==> src/rtl/term_flag_encoder8_pkg.sv <==
// Shared constants, state type and helper function for the term-flag encoder.
// Optional feature macro used by this block: TERM_ENC_COUNT_EN.
package term_enc_pkg;

    localparam int N     = 8;
    localparam int IDX_W = $clog2(N);

    typedef enum logic [0:0] {
        IDLE  = 1'b0,
        DRAIN = 1'b1
    } state_t;

    // Number of set bits in an 8-bit vector, 0..8
    function automatic logic [IDX_W:0] popcount8(input logic [N-1:0] v);
        logic [IDX_W:0] cnt;
        cnt = '0;
        for (int i = 0; i < N; i++) begin
            cnt = cnt + {{IDX_W{1'b0}}, v[i]};
        end
        return cnt;
    endfunction

endpackage

==> src/rtl/term_flag_encoder8_if.sv <==
// Load and index-stream handshake bundle of the term-flag encoder.
// The slave side is the encoder; the master side feeds vectors and consumes indices.
interface term_flag_encoder8_if;
    import term_enc_pkg::*;

    logic [N-1:0]     flags_in;
    logic             load_valid;
    logic             load_ready;
    logic [IDX_W-1:0] idx_out;
    logic             idx_valid;
    logic             idx_ready;
    logic             idx_last;

    modport master (
        output flags_in,
        output load_valid,
        input  load_ready,
        input  idx_out,
        input  idx_valid,
        output idx_ready,
        input  idx_last
    );

    modport slave (
        input  flags_in,
        input  load_valid,
        output load_ready,
        output idx_out,
        output idx_valid,
        input  idx_ready,
        output idx_last
    );

endinterface

==> src/rtl/term_flag_encoder8_lsb.sv <==
// Combinational find-first-set over an 8-bit mask, lowest index wins.
// Also flags whether any bit is set and whether exactly one bit is set.
module lsb_priority_enc8
    import term_enc_pkg::*;
(
    input  logic [N-1:0]     mask,
    output logic [IDX_W-1:0] idx,
    output logic             any,
    output logic             single
);

    logic [N-1:0] w_lowCleared;

    // Scan from the top down so the lowest set bit is the last to write idx
    always_comb begin
        idx = '0;
        for (int i = N - 1; i >= 0; i--) begin
            if (mask[i]) begin
                idx = IDX_W'(i);
            end
        end
    end

    // Clearing the lowest set bit leaves zero exactly when one bit was set
    assign w_lowCleared = mask & (mask - 8'd1);
    assign any          = |mask;
    assign single       = any && (w_lowCleared == '0);

endmodule

==> src/rtl/term_flag_encoder8.sv <==
// Term-flag encoder: captures an 8-bit sticky flag vector and drains it as a
// stream of slot indices, lowest first, one per accepted beat.
// Optional macro TERM_ENC_COUNT_EN adds term_cnt, the popcount of the loaded vector.
module term_flag_encoder8
    import term_enc_pkg::*;
(
    input  logic                   clk,
    input  logic                   reset_n,
    term_flag_encoder8_if.slave    bus,
    output logic                   empty_done,
    output logic                   busy
`ifdef TERM_ENC_COUNT_EN
    ,
    output logic [IDX_W:0]         term_cnt
`endif
);

    state_t           r_state;
    logic [N-1:0]     r_pending;

    logic             w_load;
    logic             w_beat;
    logic [N-1:0]     w_beatMask;
    logic [N-1:0]     w_encIn;
    logic [IDX_W-1:0] w_nextIdx;
    logic             w_nextAny;
    logic             w_nextSingle;

    assign bus.load_ready = (r_state == IDLE);
    assign busy           = (r_state == DRAIN);
    assign w_load         = bus.load_valid && bus.load_ready;
    assign w_beat         = bus.idx_valid && bus.idx_ready;
    assign w_beatMask     = w_beat ? (8'd1 << bus.idx_out) : '0;

    // While idle the encoder looks at the incoming vector so the first index
    // is ready one cycle after the load; while draining it looks at what is
    // left once the current beat's bit is removed.
    assign w_encIn = (r_state == IDLE) ? bus.flags_in : (r_pending & ~w_beatMask);

    lsb_priority_enc8 u_enc (
        .mask   (w_encIn),
        .idx    (w_nextIdx),
        .any    (w_nextAny),
        .single (w_nextSingle)
    );

    // FSM, pending bits and registered index outputs
    always_ff @(posedge clk) begin
        if (!reset_n) begin
            r_state       <= IDLE;
            r_pending     <= '0;
            bus.idx_out   <= '0;
            bus.idx_valid <= 1'b0;
            bus.idx_last  <= 1'b0;
            empty_done    <= 1'b0;
        end else begin
            empty_done <= 1'b0;
            case (r_state)
                IDLE: begin
                    if (w_load) begin
                        r_pending <= bus.flags_in;
                        if (w_nextAny) begin
                            r_state       <= DRAIN;
                            bus.idx_valid <= 1'b1;
                            bus.idx_out   <= w_nextIdx;
                            bus.idx_last  <= w_nextSingle;
                        end else begin
                            empty_done <= 1'b1;
                        end
                    end
                end
                DRAIN: begin
                    if (w_beat) begin
                        r_pending <= w_encIn;
                        if (w_nextAny) begin
                            bus.idx_out  <= w_nextIdx;
                            bus.idx_last <= w_nextSingle;
                        end else begin
                            r_state       <= IDLE;
                            bus.idx_valid <= 1'b0;
                            bus.idx_last  <= 1'b0;
                        end
                    end
                end
                default: begin
                    r_state <= IDLE;
                end
            endcase
        end
    end

`ifdef TERM_ENC_COUNT_EN
    // Term count is captured with the vector and held through the drain
    always_ff @(posedge clk) begin
        if (!reset_n) begin
            term_cnt <= '0;
        end else if (w_load) begin
            term_cnt <= popcount8(bus.flags_in);
        end
    end
`endif

endmodule

==> src/flat_wrapper.sv <==
// flat-port wrapper written by rule: the top's interface ports become plain ports
module term_flag_encoder8_flat import term_enc_pkg::*;
  (clk, reset_n, empty_done, busy, bus_flags_in, bus_load_valid, bus_load_ready, bus_idx_out, bus_idx_valid, bus_idx_ready, bus_idx_last);
  term_flag_encoder8_if bus_i ();
  input  logic clk;
  input  logic reset_n;
  output logic empty_done;
  output logic busy;
  input wire logic [$bits(bus_i.flags_in)-1:0] bus_flags_in;
  input wire logic [$bits(bus_i.load_valid)-1:0] bus_load_valid;
  output wire logic [$bits(bus_i.load_ready)-1:0] bus_load_ready;
  output wire logic [$bits(bus_i.idx_out)-1:0] bus_idx_out;
  output wire logic [$bits(bus_i.idx_valid)-1:0] bus_idx_valid;
  input wire logic [$bits(bus_i.idx_ready)-1:0] bus_idx_ready;
  output wire logic [$bits(bus_i.idx_last)-1:0] bus_idx_last;
  assign bus_i.flags_in = bus_flags_in;
  assign bus_i.load_valid = bus_load_valid;
  assign bus_load_ready = bus_i.load_ready;
  assign bus_idx_out = bus_i.idx_out;
  assign bus_idx_valid = bus_i.idx_valid;
  assign bus_i.idx_ready = bus_idx_ready;
  assign bus_idx_last = bus_i.idx_last;
  term_flag_encoder8 u_core (.clk(clk), .reset_n(reset_n), .bus(bus_i), .empty_done(empty_done), .busy(busy));
endmodule
==> config.mk <==
export PLATFORM = asap7
export DESIGN_NAME = term_flag_encoder8_flat
export DESIGN_NICKNAME = d
export VERILOG_FILES = /design/src/rtl/term_flag_encoder8_pkg.sv /design/src/rtl/term_flag_encoder8_if.sv /design/src/rtl/term_flag_encoder8_lsb.sv /design/src/rtl/term_flag_encoder8.sv /design/src/flat_wrapper.sv
export SDC_FILE = /design/constraint.sdc
export NUM_CORES = 1
export LEC_CHECK = 0
export ABC_AREA = 1
export ABC_CLOCK_PERIOD_IN_PS = 510
export BUFFER_PORTS_ARGS = -buffer_cell BUFx4_ASAP7_75t_R
export CAP_MARGIN = 5
export CELL_PAD_IN_SITES_DETAIL_PLACEMENT = 2
export CELL_PAD_IN_SITES_GLOBAL_PLACEMENT = 2
export CORE_MARGIN = 1
export CORE_UTILIZATION = 36
export CORNER = WC
export DETAILED_ROUTE_END_ITERATION = 6
export MAX_ROUTING_LAYER = M5
export PLACE_DENSITY_LB_ADDON = 0.1
export SLEW_MARGIN = 20
export SYNTH_ARGS = -nofsm -noshare
export SYNTH_HDL_FRONTEND = slang
export SYNTH_SLANG_ARGS = --single-unit
==> constraint.sdc <==
# times in ps, capacitances in fF
create_clock -name clk -period 510 [get_ports clk]
set_input_delay 0 -clock clk [delete_from_list [all_inputs] [get_ports clk]]
set_output_delay 0 -clock clk [all_outputs]
set_load 0.5 [all_outputs]
# ---- After elaboration in Yosys (flattened, before gate mapping)
# Index checks and enable logic that the tools add are counted.
# W data, S select, Z words.
dict set report classes {
  add_sub_neg 1
  n_eq_ne 4
  n_shift 1
  muxes 32
  bitwise 6
  reduce_logical 9
}
# operator count
set op_table {}
lappend op_table {{$mux W3} 11}
lappend op_table {{$mux W8} 4}
lappend op_table {{$and A8 B8 Y8} 2}
lappend op_table {{$pmux W8 S2} 1}
lappend op_table {{$mux W1} 12}
lappend op_table {{$logic_not A8 Y1} 1}
lappend op_table {{$ne A2 B2 Y1 const B} 4}
lappend op_table {{$not A8 Y8} 1}
lappend op_table {{$reduce_or A8 Y1} 1}
lappend op_table {{$shl A1 B3 Y8 const A} 1}
lappend op_table {{$sub A8 B1 Y8 const B} 1}
lappend op_table {{$pmux W1 S2} 3}
lappend op_table {{$pmux W3 S2} 1}
lappend op_table {{$reduce_and A4 Y1} 1}
lappend op_table {{$logic_and A1 B1 Y1} 3}
lappend op_table {{$not A1 Y1} 3}
lappend op_table {{$reduce_and A3 Y1} 1}
lappend op_table {{$reduce_or A3 Y1} 1}
lappend op_table {{$reduce_and A2 Y1} 1}
dict set report totals {
  regBits 15
  in_bits 12
  out_inout_bits 8
  wordCells 59
}

# ---- Longest topological paths before layout
# Gate-level depths: netlist of the first run.
dict set report depth {
  depth_word 16
  mapped_depth 11
  depth_no_buf 11
}

# ---- Modules after synthesis
# A second synthesis of the first run with hierarchy kept.
dict set report hier_totals {
  hier_cells 154
  area_unflattened_um2 17.059
}
# module n_inst cells_each area_each_um2 seq_area_each_um2
set modules_own_cells {}
lappend modules_own_cells {term_flag_encoder8 1 122 13.705 4.374}
lappend modules_own_cells {lsb_priority_enc8 1 32 3.353 0.000}

# ---- Worst setup path before layout of the first run
# No wires, ideal clock.
dict set report synth_path {
  kind {reg-to-reg}
  start {register u_core.bus.idx_out[1] (netlist name)}
  end {register u_core.bus.idx_out[1] (netlist name)}
  setup_ps 30.0
  t_arrival_ps 396.8
  required_ps 480.0
  slack_ps 83.1
  stages_incl_launch_ff 9
  n_path_buf 0
  period_less_slack_ps 426.9
  path_cell_list {DFFHQNx1 > NAND2x1 > NOR3x1 > OAI21x1 > NOR2x1 > NAND2x2 > OAI21x1 > AO21x1 > AOI21x1}
}
dict set report synth_via {
  elab_chain_cells 16
  word_cells_on_any_way 18
  classes_between {shift: 1; mux: 14; bitwise: 2; reduce/logical: 1}
}
# element line_no
set synth_rtl {}
lappend synth_rtl {{$shl A1 B3 Y8} term_flag_encoder8.sv:33} ;# assign w_beatMask = w_beat ? (8'd1 << bus.idx_out) : '0;
lappend synth_rtl {{$mux W8} term_flag_encoder8.sv:33}
lappend synth_rtl {{$not A8 Y8} term_flag_encoder8.sv:38} ;# assign w_encIn = (r_state == IDLE) ? bus.flags_in : (r_pending & ~w_beatMask);
lappend synth_rtl {{$and A8 B8 Y8} term_flag_encoder8.sv:38}
lappend synth_rtl {{$mux W8} term_flag_encoder8.sv:38}
lappend synth_rtl {{$mux W3 (8 in a row)} term_flag_encoder8_lsb.sv:18} ;# if (mask[i]) begin
lappend synth_rtl {{$mux W3 *} {term_flag_encoder8.sv:62, term_flag_encoder8.sv:75}}
lappend synth_rtl {{$mux W3 (on tied branches)} {term_flag_encoder8.sv:73, term_flag_encoder8.sv:60}}
lappend synth_rtl {{$pmux W3 S2 *} term_flag_encoder8.sv:58} ;# case (r_state)
# Every way passes the cells marked *; elsewhere a longest branch is shown, timed or not. The select of a mux whose other input is x is not followed.
# A chain may end at the register's enable or synchronous reset.

# ---- Worst setup path in the final report of the first run
dict set report layout_path {
  start {register u_core.bus.idx_out[1] (netlist name)}
  end {register u_core.bus.idx_last (netlist name)}
}
dict set report layout_via {
  elab_chain_cells 12
  word_cells_on_any_way 17
  classes_between {add/sub: 1; eq/ne: 1; shift: 1; mux: 7; bitwise: 3; reduce/logical: 4}
}
# element line_no
set layout_rtl {}
lappend layout_rtl {{$shl A1 B3 Y8 *} term_flag_encoder8.sv:33}
lappend layout_rtl {{$mux W8 *} term_flag_encoder8.sv:33}
lappend layout_rtl {{$not A8 Y8 *} term_flag_encoder8.sv:38}
lappend layout_rtl {{$and A8 B8 Y8 *} term_flag_encoder8.sv:38}
lappend layout_rtl {{$mux W8 *} term_flag_encoder8.sv:38}
lappend layout_rtl {{$sub A8 B1 Y8} term_flag_encoder8_lsb.sv:25} ;# assign w_lowCleared = mask & (mask - 8'd1);
lappend layout_rtl {{$and A8 B8 Y8} term_flag_encoder8_lsb.sv:25}
lappend layout_rtl {{$logic_not A8 Y1} term_flag_encoder8_lsb.sv:27} ;# assign single = any && (w_lowCleared == '0);
lappend layout_rtl {{$logic_and A1 B1 Y1} term_flag_encoder8_lsb.sv:27}
lappend layout_rtl {{$mux W1 (on tied branches)} {term_flag_encoder8.sv:75, term_flag_encoder8.sv:62}}
lappend layout_rtl {{$mux W1 (on tied branches)} {term_flag_encoder8.sv:73, term_flag_encoder8.sv:60}}
lappend layout_rtl {{$pmux W1 S2} term_flag_encoder8.sv:58}
# Marked as above.

==> results.env, run 1 <==
HOLD_PATH.STARTPOINT='reset_n'
FINAL_TOTAL_POWER_uW=92.0
TIMING.CRITICAL_PATH.CELLS='NAND2x1 -> NOR3x1 -> OAI21x1 -> NOR2x1 -> NAND2x2 -> OAI21x1 -> NOR2x1 -> NAND2x1 -> AOI21x1'
FINAL-MAX-SLEW-VIOLATION-COUNT=0
CTS.HTREE.LEVELS=1
BUSIEST_LAYER='M2'
GROUTE.USAGE.OVERALL=0.0829
GRT_USE_M4=0.0132
SYN_AVG_CELL_AREA_SQ_UM=0.117
PRE_CTS_WS_PS=40.8
CTS_INSERTED_BUFFERS=3
GLOBALROUTEM2UTIL=0.140
MAX-CLOCK-PATH-BUFFERS=2
SYNTH.LIB_CELLS_USED.DISTINCT=22
SYN-NUM-NETS=175
SYNTH_SEQUENTIAL_AREA_RATIO=0.229
FLOORPLAN.DIE_AREA_SQ_UM=86.1
DRTPASS1ITERATIONS=3
AVGVIACOUNTPERCELL=5.58
TIMING.CRITICAL_PATH.FROM_TYPE='flop'
YOSYS_WARNINGS=1
TIMING.FINAL.CRIT_SHARE=0.916
INITIAL_UTILIZATION=0.376
FIRST_PASS_GRT_WIRE_LENGTH_MICRONS=680
VIAS=1317
CLK_LATENCY_PS=66
TIMING.CRITICAL_PATH.REQUIRED_PS=554
DRC_VIOLATION_COUNT_AFTER_ROUTING=0
TIMING.FINAL.WS_SETUP_PS=43.1
MOSTFREQUENTLAYOUTCELLS='NOR2x1_ASAP7_75t_R, BUFx4_ASAP7_75t_R, INVx1_ASAP7_75t_R, OAI21x1_ASAP7_75t_R, NAND2x1_ASAP7_75t_R'
PATH_CLASS='flop to flop'
ASYNC_FLOP_SHARE=0
MAX_STAGE_DELAY_PS=125
DETAILEDROUTE.FIRSTITERATIONVIOLATIONS=11
POST_CTS.REPAIR.SETUP_BUFFERS=0
POST-ROUTE-MIN-PERIOD_PS=467
FINAL_NET_COUNT=197
M3_USAGE=0.131
CP-END-KIND='flop'
CRITICAL_PATH_ARRIVAL_PS=511
NUMBER_OF_SETUP_VIOLATIONS_IN_THE_FINAL_REPORT=0
IRDROPWORSTVDD_uV=713
CRITICAL_PATH_CELL_WITH_THE_HIGHEST_STAGE_DELAY='DFFHQNx1_ASAP7_75t_R'
MAX_TRANSITION_MARGIN=0.622
DPL.CELL_COUNT=228
WL_CELL_MICRONS=1.77
UTILIZATION_AFTER_LAYOUT=0.439
RUN_STATUS='completed'
POWER.LEAKAGE_nW=233
MAXCAPVIOLATIONS=0
NUMBER_OF_ANTENNA_VIOLATING_NETS_IN_THE_ROUTED_DESIGN=0
CLK_TRANSITION_REPORTED_PATHS_PS=43
FLOORPLAN.IO_PINS=20
POWERDENSITY_nW_PER_UM2=4130
FLOW.AREA_GROWTH_FROM_SYNTHESIS_PCT=16.8
SYNTH.FF_LATCH_COUNT=15
LAYOUT_SKEW_PS=5.37
CTSRESIZECOUNT=0
LAYOUT-DRIVE-GT1-SHARE=0.375
HOLD_CLASS='primary input to flop'
DIEWIDTH_MICRONS=9.28
HPWLAFTERDP_MICRONS=347
HOLD_VIOL=0
TRITONCTS_NUM_SINKS=15
SYNTHESIS.AREA_SQ_UM=19.1
SYNTHESIS.INSTANCES=163
DRT_WL_TOTAL_MICRONS=418
INSTANCES_NO_FILL=236
FMAX_MHz=2140
GRT_SETUP_UNREPAIRED='false'
CP-STARTPOINT='u_core.bus.idx_out[1]'
FINALWEIGHTEDCONGESTION=0.537
POST_CTS_HOLD_BUFFER_COUNT=4
DIE_H_MICRONS=9.28
WORST_PIN_SLEW_PS=121
ROWS=26
VIAS_IN_THE_FIRST_GLOBAL_ROUTE=1395
MOST_COMMON_CELL_AFTER_LAYOUT_FILL_AND_TAPS_ASIDE='NOR2x1_ASAP7_75t_R'
GRT_MAX_DEGREE=21
LARGEST_DRIVER_FANOUT_ON_THE_CRITICAL_PATH=5
SYNTH_TOP_FLOP_CELL='DFFHQNx1_ASAP7_75t_R'
CTS_TREE='done'
FF_TO_FF_START='u_core.bus.idx_out[1]'
TOTALNEGATIVESETUPSLACK_PS=0
CORE_AREA_SQ_UM=50.8
ANTENNA-DIODE-COUNT=0
GR-TOTAL-OVERFLOW=0
CLOCK-ROOT-BUFFER='BUFx2_ASAP7_75t_R'
PORTBUFFERS=19
REG2REG_SLACK_PS=43
-- through the flow --
| stage | hold WS (ps) | area [sq um] |
|---|---|---|
| 2_1_floorplan | 3.90 | 19.1 |
| 3_3_place_gp | 45.9 | 21.7 |
| 3_5_place_dp | 45.8 | 21.7 |
| 4_1_cts | 5.02 | 22.3 |
| 5_1_grt | 4.20 | 22.3 |
| 6_report | 7.13 | 22.3 |
-- kinds of logic (layout without fill, tap and decap cells) --
logic type | Yosys count | in the layout | synth area share
AOI/OAI and AO/OA | 45 | 45 | 0.268
DFF | 15 | 15 | 0.229
buffers and inverters | 36 | 57 | 0.125
and+or+nand+nor | 67 | 67 | 0.377
-- layout make-up --
cell class	instances	area, sq um
clock buffers	4	0.292
well taps	52	1.52
repair buffers	25	2.39
multi-input cells	112	12.3
inverters	28	1.40
fillers	356	28.5
flip-flops and latches	15	4.37
-- state kept, by name, indices dropped and copies added (netlist names) --
signal,count
u_core.bus.idx_last,1
u_core.bus.idx_out,3
u_core.bus.idx_valid,1
u_core.busy,1
u_core.empty_done,1
u_core.r_pending,8
-- per-layer routing --
| metal | part of all wire | vias up | wire (microns) |
|---|---|---|---|
| M7 | 0 | - | 0 |
| M1 | - | 551 | - |
| M5 | 0.029 | 0 | 12 |
| M2 | 0.43 | 719 | 181 |
| M4 | 0.036 | 10 | 15 |
| M3 | 0.50 | 37 | 210 |
| M6 | 0 | 0 | 0 |
-- critical path: cells and delay by family, from the launching register on --
kind,cells,cell delay (ps)
compound gates,3,94
simple gates,6,226
flops,1,125
-- path summary, 6_finish.rpt --
| check | cells past startpoint | endpoint |
|---|---|---|
| worst max register to register | 9 | u_core.bus.idx_last |
| worst min register to register | 3 | u_core.bus.idx_last |
| worst max-delay path | 9 | u_core.bus.idx_last |
| worst min-delay path | 3 | u_core.busy |
-- Yosys cell counts, types with 4 or more instances --
library cell / n / area [sq um]
NAND3x1_ASAP7_75t_R: 4 / 0.642
DFFHQNx1_ASAP7_75t_R: 15 / 4.37
OAI21x1_ASAP7_75t_R: 16 / 1.87
NAND2x2_ASAP7_75t_R: 7 / 1.02
NOR2x1_ASAP7_75t_R: 22 / 1.92
BUFx3_ASAP7_75t_R: 5 / 0.437
NOR2x2_ASAP7_75t_R: 5 / 0.729
NAND2x1_ASAP7_75t_R: 16 / 1.40
AND2x2_ASAP7_75t_R: 9 / 0.787
INVx2_ASAP7_75t_R: 8 / 0.467
OA211x2_ASAP7_75t_R: 4 / 0.467
AOI21x1_ASAP7_75t_R: 14 / 1.63
INVx1_ASAP7_75t_R: 18 / 0.787
AO21x1_ASAP7_75t_R: 7 / 0.612
-- power breakdown --
part / total [mW] / switching [mW] / internal [mW]
clock: 0.0155 / 0.00927 / 0.00621
combinational: 0.0413 / 0.0247 / 0.0164
sequential: 0.0353 / 0.00361 / 0.0316
Note: power is estimated with default switching activity, not from simulation.
==> run 2: changes to the inputs <==
--- a/config.mk
+++ b/config.mk
@@ -11,6 +11,7 @@
 export CAP_MARGIN = 5
 export CELL_PAD_IN_SITES_DETAIL_PLACEMENT = 2
 export CELL_PAD_IN_SITES_GLOBAL_PLACEMENT = 2
+export CORE_ASPECT_RATIO = 1.2
 export CORE_MARGIN = 1
 export CORE_UTILIZATION = 36
 export CORNER = WC
==> run 2 against run 1 <==
Compared with the run above: cell count is 3.0% higher; critical path depth did not move; worst hold slack improved by 16 ps; maximum frequency down 2.3%; clock skew down 0.25 ps; critical path type unchanged.
==> results.env, run 2 (synthesized netlist as in run 1, its figures left out) <==
NUMBER_OF_ANTENNA_VIOLATING_NETS_IN_THE_ROUTED_DESIGN=0  # unchanged
UTILIZATION_AFTER_LAYOUT=0.437  # was 0.439
CLK_LATENCY_PS=65  # was 66 ps
HOLD_VIOL=0  # unchanged
RUN_STATUS='completed'  # unchanged
FMAX_MHz=2090  # was 2140 MHz
HOLD_PATH.STARTPOINT='bus_flags_in[1]'  # was reset_n
POST_CTS.REPAIR.SETUP_BUFFERS=0  # unchanged
VIAS=1350  # was 1317
PORTBUFFERS=19  # unchanged
MOSTFREQUENTLAYOUTCELLS='NOR2x1_ASAP7_75t_R, BUFx4_ASAP7_75t_R, INVx1_ASAP7_75t_R, OAI21x1_ASAP7_75t_R, NAND2x1_ASAP7_75t_R'  # unchanged
GR-TOTAL-OVERFLOW=0  # unchanged
HOLD_CLASS='primary input to flop'  # unchanged
FF_TO_FF_START='u_core.bus.idx_out[1]'  # unchanged
CLOCK-ROOT-BUFFER='BUFx2_ASAP7_75t_R'  # unchanged
CTS_INSERTED_BUFFERS=3  # unchanged
WORSTREG2REGEND='u_core.bus.idx_valid'  # was u_core.bus.idx_last
DRTPASS1ITERATIONS=1  # was 3
LAYOUT-DRIVE-GT1-SHARE=0.378  # was 0.375
FINALINSTANCEAREA_SQ_UM=22.5  # was 22.3 sq um
CP-END-KIND='flop'  # unchanged
SETUP_CRIT_END='u_core.bus.idx_valid'  # was u_core.bus.idx_last
ANTENNA-DIODE-COUNT=0  # unchanged
IRDROPWORSTVDD_uV=1030  # was 713 uV
REG2REG_SLACK_PS=32  # was 43 ps
DPL.CELL_COUNT=234  # was 228
MOST_COMMON_CELL_AFTER_LAYOUT_FILL_AND_TAPS_ASIDE='NOR2x1_ASAP7_75t_R'  # unchanged
TIMING.CRITICAL_PATH.CELLS='NAND2x1 -> NOR3x1 -> OAI21x1 -> NOR2x1 -> NAND2x2 -> NOR2x1 -> NOR2x1 -> NAND2x1 -> AOI21x1'  # was NAND2x1 -> NOR3x1 -> OAI21x1 -> NOR2x1 -> NAND2x2 -> OAI21x1 -> NOR2x1 -> NAND2x1 -> AOI21x1
CRITPATHMOSTFREQUENTCELL='NOR2x1_ASAP7_75t_R'
POST_CTS_HOLD_BUFFER_COUNT=4  # unchanged
ROWS=29  # was 26
FINAL-MAX-SLEW-VIOLATION-COUNT=0  # unchanged
TIMING.CRITICAL_PATH.FROM_TYPE='flop'  # unchanged
FLOW.AREA_GROWTH_FROM_SYNTHESIS_PCT=18.1  # was 16.8%
DRT_WL_TOTAL_MICRONS=435  # was 418 microns
CP-STARTPOINT='u_core.bus.idx_out[1]'  # unchanged
GRT_SETUP_UNREPAIRED='false'  # unchanged
HPWLAFTERDP_MICRONS=364  # was 347 microns
WORST_PIN_SLEW_PS=122  # was 121 ps
POST-ROUTE-MIN-PERIOD_PS=478  # was 467 ps
FLOORPLAN.IO_PINS=20  # unchanged
AVGVIACOUNTPERCELL=5.56  # was 5.58
TRITONCTS_NUM_SINKS=15  # unchanged
CRITICAL_PATH_ARRIVAL_PS=521  # was 511 ps
LAYOUT_SKEW_PS=5.12  # was 5.37 ps
CTS.HTREE.LEVELS=1  # unchanged
TOTALNEGATIVESETUPSLACK_PS=0  # unchanged
GRT_MAX_DEGREE=21  # unchanged
TIMING.FINAL.WS_SETUP_PS=32.1  # was 43.1 ps
MAX_TRANSITION_MARGIN=0.619  # was 0.622
MAX-CLOCK-PATH-BUFFERS=2  # unchanged
FIRST_PASS_GRT_WIRE_LENGTH_MICRONS=702  # was 680 microns
HOLD_DEPTH=4  # was 3
INSTANCES_NO_FILL=243  # was 236
DPL-INSTANCE-AREA_SQ_UM=21.9  # was 21.7 sq um
FINAL_TOTAL_POWER_uW=92.1  # was 92.0 uW
FINAL_NET_COUNT=198  # was 197
FIN_WORST_HOLD_SLACK_PS=23.3  # was 7.13 ps
TIMING.FINAL.CRIT_SHARE=0.937  # was 0.916
FINALWEIGHTEDCONGESTION=0.527  # was 0.537
CRITICAL_PATH_CELL_WITH_THE_HIGHEST_STAGE_DELAY='DFFHQNx1_ASAP7_75t_R'  # unchanged
DRC_VIOLATION_COUNT_AFTER_ROUTING=0  # unchanged
POWERDENSITY_nW_PER_UM2=4090  # was 4130 nW/um^2
FLOORPLAN.DIE_AREA_SQ_UM=86.2  # was 86.1 sq um
MAXCAPVIOLATIONS=0  # unchanged
REGISTER_CONTAINING_THE_MOST_FLIP_FLOPS_IN_THE_FINAL_LAYOUT='u_core.r_pending'  # unchanged
TIMING.CRITICAL_PATH.REQUIRED_PS=553  # was 554 ps
POWER.LEAKAGE_nW=234  # was 233 nW
PATH_CLASS='flop to flop'  # unchanged
CTS_TREE='done'  # unchanged
DETAILEDROUTE.FIRSTITERATIONVIOLATIONS=0  # was 11
WL_CELL_MICRONS=1.79  # was 1.77 microns
RR_WORST_DEPTH=9  # unchanged
LARGEST_REGISTER_FFS=8  # unchanged
DIE_H_MICRONS=9.98  # was 9.28 microns
MAX_STAGE_DELAY_PS=127  # was 125 ps
DIEWIDTH_MICRONS=8.65  # was 9.28 microns
CLK_TRANSITION_REPORTED_PATHS_PS=43  # about the same
INITIAL_UTILIZATION=0.370  # was 0.376
LARGEST_DRIVER_FANOUT_ON_THE_CRITICAL_PATH=5  # unchanged
CTSRESIZECOUNT=0  # unchanged
REG_TOP3='u_core.r_pending x8, u_core.bus.idx_out x3'  # unchanged
NUMBER_OF_SETUP_VIOLATIONS_IN_THE_FINAL_REPORT=0  # unchanged
VIAS_IN_THE_FIRST_GLOBAL_ROUTE=1382  # was 1395
GROUTE.USAGE.OVERALL=0.0865  # was 0.0829
CORE_AREA_SQ_UM=51.6  # was 50.8 sq um
PRE_CTS_WS_PS=32.8  # was 40.8 ps
run 2: cell types whose count changed in the layout (fill, tap and decap cells not counted), sizes merged:
| cell | previous run | this run |
|---|---|---|
| BUF | 29 | 30 |
run 2: power breakdown:
| group | internal, mW | total [mW] | switching, mW |
|---|---|---|---|
| registers | 0.0316 | 0.0353 | 0.00364 |
| clock network | 0.00620 | 0.0153 | 0.00911 |
| logic | 0.0165 | 0.0415 | 0.0249 |
| total | 0.0543 | 0.0921 | 0.0376 |
run 2: layer usage:
metal / wire length (microns) / global-route usage / vias up
M2: 174 / 0.134 / 755
M4: 11 / 0.0113 / 11
M3: 239 / 0.153 / 31
M5: 9 / 0.0205 / 0
M6: 0 / - / 0
M1: - / - / 553
M7: 0 / - / -
run 2: critical path, delay by kind of cell, from the launching register on:
kind            cells  cell delay (ps)
simple gates        7              264
flops               1              127
compound gates      2               64
run 2: layout make-up:
class	instances	area, sq um
Fill cell	351	29.0
Multi-Input combinational cell	112	12.3
Sequential cell	15	4.37
Timing Repair Buffer	26	2.46
Tap cell	58	1.69
Inverter	28	1.40
Clock buffer	4	0.292
run 2: worst min path at each step:
stage / endpoint / slack, ps
final: u_core.r_pending[1] / 23
after global routing: u_core.r_pending[0] / 21
after detailed placement: u_core.empty_done / 46
after CTS: u_core.busy / 0.2
after global placement: u_core.empty_done / 46
after floorplan: u_core.empty_done / 4
==> run 3: changes to the inputs <==
--- a/config.mk
+++ b/config.mk
@@ -15,8 +15,8 @@
 export CORE_MARGIN = 1
 export CORE_UTILIZATION = 36
 export CORNER = WC
+export CTS_CLUSTER_SIZE = 8
 export DETAILED_ROUTE_END_ITERATION = 6
-export MAX_ROUTING_LAYER = M5
 export PLACE_DENSITY_LB_ADDON = 0.1
 export SLEW_MARGIN = 20
 export SYNTH_ARGS = -nofsm -noshare
==> constraint.sdc (replaced) <==
# times in ps, capacitances in fF
create_clock -name clk -period 510 [get_ports clk]
set_input_delay 76.5 -clock clk [delete_from_list [all_inputs] [get_ports clk]]
set_output_delay 76.5 -clock clk [all_outputs]
set_load 0.5 [all_outputs]
==> run 3 against run 2 <==
Compared with the run above: clock skew rose by 1.3 ps; combinational power fell by 1%; utilization fell by 0.45 points; power rose by 5.1%; critical path type unchanged.
==> results.env, run 3 (synthesized netlist as in run 1, its figures left out) <==
FLOW.AREA_GROWTH_FROM_SYNTHESIS_PCT=16.9  # was 18.1%
HPWLAFTERDP_MICRONS=354  # was 364 microns
CTS.HTREE.LEVELS=1  # unchanged
MAX-CLOCK-PATH-BUFFERS=2  # unchanged
CTS_INSERTED_BUFFERS=3  # unchanged
DIE_H_MICRONS=9.98  # unchanged
TRITONCTS_NUM_SINKS=15  # unchanged
DRTPASS1ITERATIONS=2  # was 1
FIRST_PASS_GRT_WIRE_LENGTH_MICRONS=691  # was 702 microns
WL_CELL_MICRONS=1.75  # was 1.79 microns
POST-ROUTE-MIN-PERIOD_PS=470  # was 478 ps
MAXCAPVIOLATIONS=0  # unchanged
FINAL-MAX-SLEW-VIOLATION-COUNT=0  # unchanged
DPL.CELL_COUNT=234  # unchanged
WORST_PIN_SLEW_PS=119  # was 122 ps
MOST_COMMON_CELL_AFTER_LAYOUT_FILL_AND_TAPS_ASIDE='NOR2x1_ASAP7_75t_R'  # unchanged
MOSTFREQUENTLAYOUTCELLS='NOR2x1_ASAP7_75t_R, BUFx4_ASAP7_75t_R, INVx1_ASAP7_75t_R, OAI21x1_ASAP7_75t_R, NAND2x1_ASAP7_75t_R'  # unchanged
TIMING.CRITICAL_PATH.FROM_TYPE='flop'  # unchanged
CRITICAL_PATH_BUF_INV_COUNT=0  # unchanged
IRDROPWORSTVDD_uV=914  # was 1030 uV
CRITPATHTOPFAMILY='simple AND/OR/NAND/NOR gates'  # unchanged
POST_CTS_HOLD_BUFFER_COUNT=0  # was 4
DIEWIDTH_MICRONS=8.65  # unchanged
INSTANCES_NO_FILL=238  # was 243
CTS_TREE='done'  # unchanged
FIN_WORST_HOLD_SLACK_PS=46.3  # was 23.3 ps
CRITICAL_PATH_ARRIVAL_PS=514  # was 521 ps
FLOORPLAN.IO_PINS=20  # unchanged
RUN_STATUS='completed'  # unchanged
HOLD_DEPTH=2  # was 4
DRT_WL_TOTAL_MICRONS=417  # was 435 microns
HOLD_VIOL=0  # unchanged
CLK_TRANSITION_REPORTED_PATHS_PS=46  # was 43 ps
TOTALNEGATIVESETUPSLACK_PS=0  # unchanged
GRT_MAX_DEGREE=21  # unchanged
NUMBER_OF_SETUP_VIOLATIONS_IN_THE_FINAL_REPORT=0  # unchanged
CRITPATHMOSTFREQUENTCELL='OAI21x1_ASAP7_75t_R'  # was NOR2x1_ASAP7_75t_R
FINAL_NET_COUNT=193  # was 198
LAYOUT_SKEW_PS=6.41  # was 5.12 ps
RR_WORST_DEPTH=8  # was 9
DETAILEDROUTE.FIRSTITERATIONVIOLATIONS=10  # was 0
FMAX_MHz=2130  # was 2090 MHz
GROUTE.USAGE.OVERALL=0.0651  # was 0.0865
GRT_SETUP_UNREPAIRED='false'  # unchanged
PATH_CLASS='flop to flop'  # unchanged
WORSTSETUPPATHDEPTH=8  # was 9
LARGEST_REGISTER_FFS=8  # unchanged
CP-END-KIND='flop'  # unchanged
NUMBER_OF_ANTENNA_VIOLATING_NETS_IN_THE_ROUTED_DESIGN=0  # unchanged
POWER.LEAKAGE_nW=231  # was 234 nW
ANTENNA-DIODE-COUNT=0  # unchanged
ROWS=29  # unchanged
POST_CTS.REPAIR.SETUP_BUFFERS=0  # unchanged
HOLD_CLASS='primary input to flop'  # unchanged
INITIAL_UTILIZATION=0.370  # unchanged
REGISTER_CONTAINING_THE_MOST_FLIP_FLOPS_IN_THE_FINAL_LAYOUT='u_core.r_pending'  # unchanged
GR-TOTAL-OVERFLOW=0  # unchanged
PORTBUFFERS=19  # unchanged
CLK_LATENCY_PS=66  # was 65 ps
REG_TOP3='u_core.r_pending x8, u_core.bus.idx_out x3'  # unchanged
LARGEST_DRIVER_FANOUT_ON_THE_CRITICAL_PATH=5  # unchanged
DRC_VIOLATION_COUNT_AFTER_ROUTING=0  # unchanged
POWERDENSITY_nW_PER_UM2=4340  # was 4090 nW/um^2
MAX_TRANSITION_MARGIN=0.628  # was 0.619
CTSRESIZECOUNT=0  # unchanged
CLOCK-ROOT-BUFFER='BUFx2_ASAP7_75t_R'  # unchanged
MAX_STAGE_DELAY_PS=126  # was 127 ps
VIAS=1318  # was 1350
TIMING.CRITICAL_PATH.REQUIRED_PS=555  # was 553 ps
FLOORPLAN.DIE_AREA_SQ_UM=86.2  # unchanged
TIMING.FINAL.CRIT_SHARE=0.921  # was 0.937
LAYOUT-DRIVE-GT1-SHARE=0.361  # was 0.378
CORE_AREA_SQ_UM=51.6  # unchanged
AVGVIACOUNTPERCELL=5.54  # was 5.56
VIAS_IN_THE_FIRST_GLOBAL_ROUTE=1418  # was 1382
TIMING.CRITICAL_PATH.CELLS='NAND2x1 -> NOR3x1 -> OAI21x1 -> NOR2x1 -> NAND2x2 -> OAI21x1 -> AO21x1 -> AOI21x1'  # was NAND2x1 -> NOR3x1 -> OAI21x1 -> NOR2x1 -> NAND2x2 -> NOR2x1 -> NOR2x1 -> NAND2x1 -> AOI21x1
FINALWEIGHTEDCONGESTION=0.513  # was 0.527
CRITICAL_PATH_CELL_WITH_THE_HIGHEST_STAGE_DELAY='DFFHQNx1_ASAP7_75t_R'  # unchanged
## run 3: changes by cell type in the layout (fill, tap and decap cells not counted), sizes merged
cell and change:
BUF -5
## run 3: path summary, 6_finish.rpt
| kind | start | to | slack, ps |
|---|---|---|---|
| hold reg to reg | u_core.bus.idx_last | u_core.bus.idx_last | 95 |
| setup / recovery | u_core.bus.idx_out[1] | u_core.bus.idx_out[0] | 40 |
| setup reg to reg | u_core.bus.idx_out[1] | u_core.bus.idx_out[0] | 40 |
| hold / removal | bus_load_valid | u_core.empty_done | 46 |
## run 3: final cells by class
class | count | area [sq um]
fill | 357 | 29.3
clock buffer | 4 | 0.423
timing repair buffer | 21 | 2.10
inverter | 28 | 1.40
tap | 58 | 1.69
sequential | 15 | 4.37
multi-input combinational | 112 | 12.3
## run 3: power breakdown
group / leakage [nW] / total [mW] / switching (mW) / internal, mW
Clock: 7.07 / 0.0205 / 0.00939 / 0.0111
Sequential: 41.9 / 0.0352 / 0.00360 / 0.0316
Combinational: 182 / 0.0410 / 0.0247 / 0.0162
Total: 231 / 0.0968 / 0.0377 / 0.0589
## run 3: per-stage QoR
stage          setup WS, ps   util  total power, mW  instance area, sq um
3_3_place_gp           42.1  0.424           0.0774                  21.9
3_5_place_dp           45.3  0.424           0.0779                  21.9
5_1_grt                21.6  0.432            0.101                  22.3
4_1_cts                33.9  0.432           0.0980                  22.3
6_report               40.2  0.432           0.0968                  22.3
2_1_floorplan          83.1      -           0.0716                  19.1
## run 3: metal layers
| metal | track usage | up-vias | wire length [microns] |
|---|---|---|---|
| M6 | 0 | 0 | 0 |
| M3 | 0.149 | 33 | 222 |
| M5 | 0.0195 | 0 | 9 |
| M4 | 0.0132 | 12 | 17 |
| M7 | 0 | - | 0 |
| M1 | - | 543 | - |
| M2 | 0.130 | 730 | 167 |
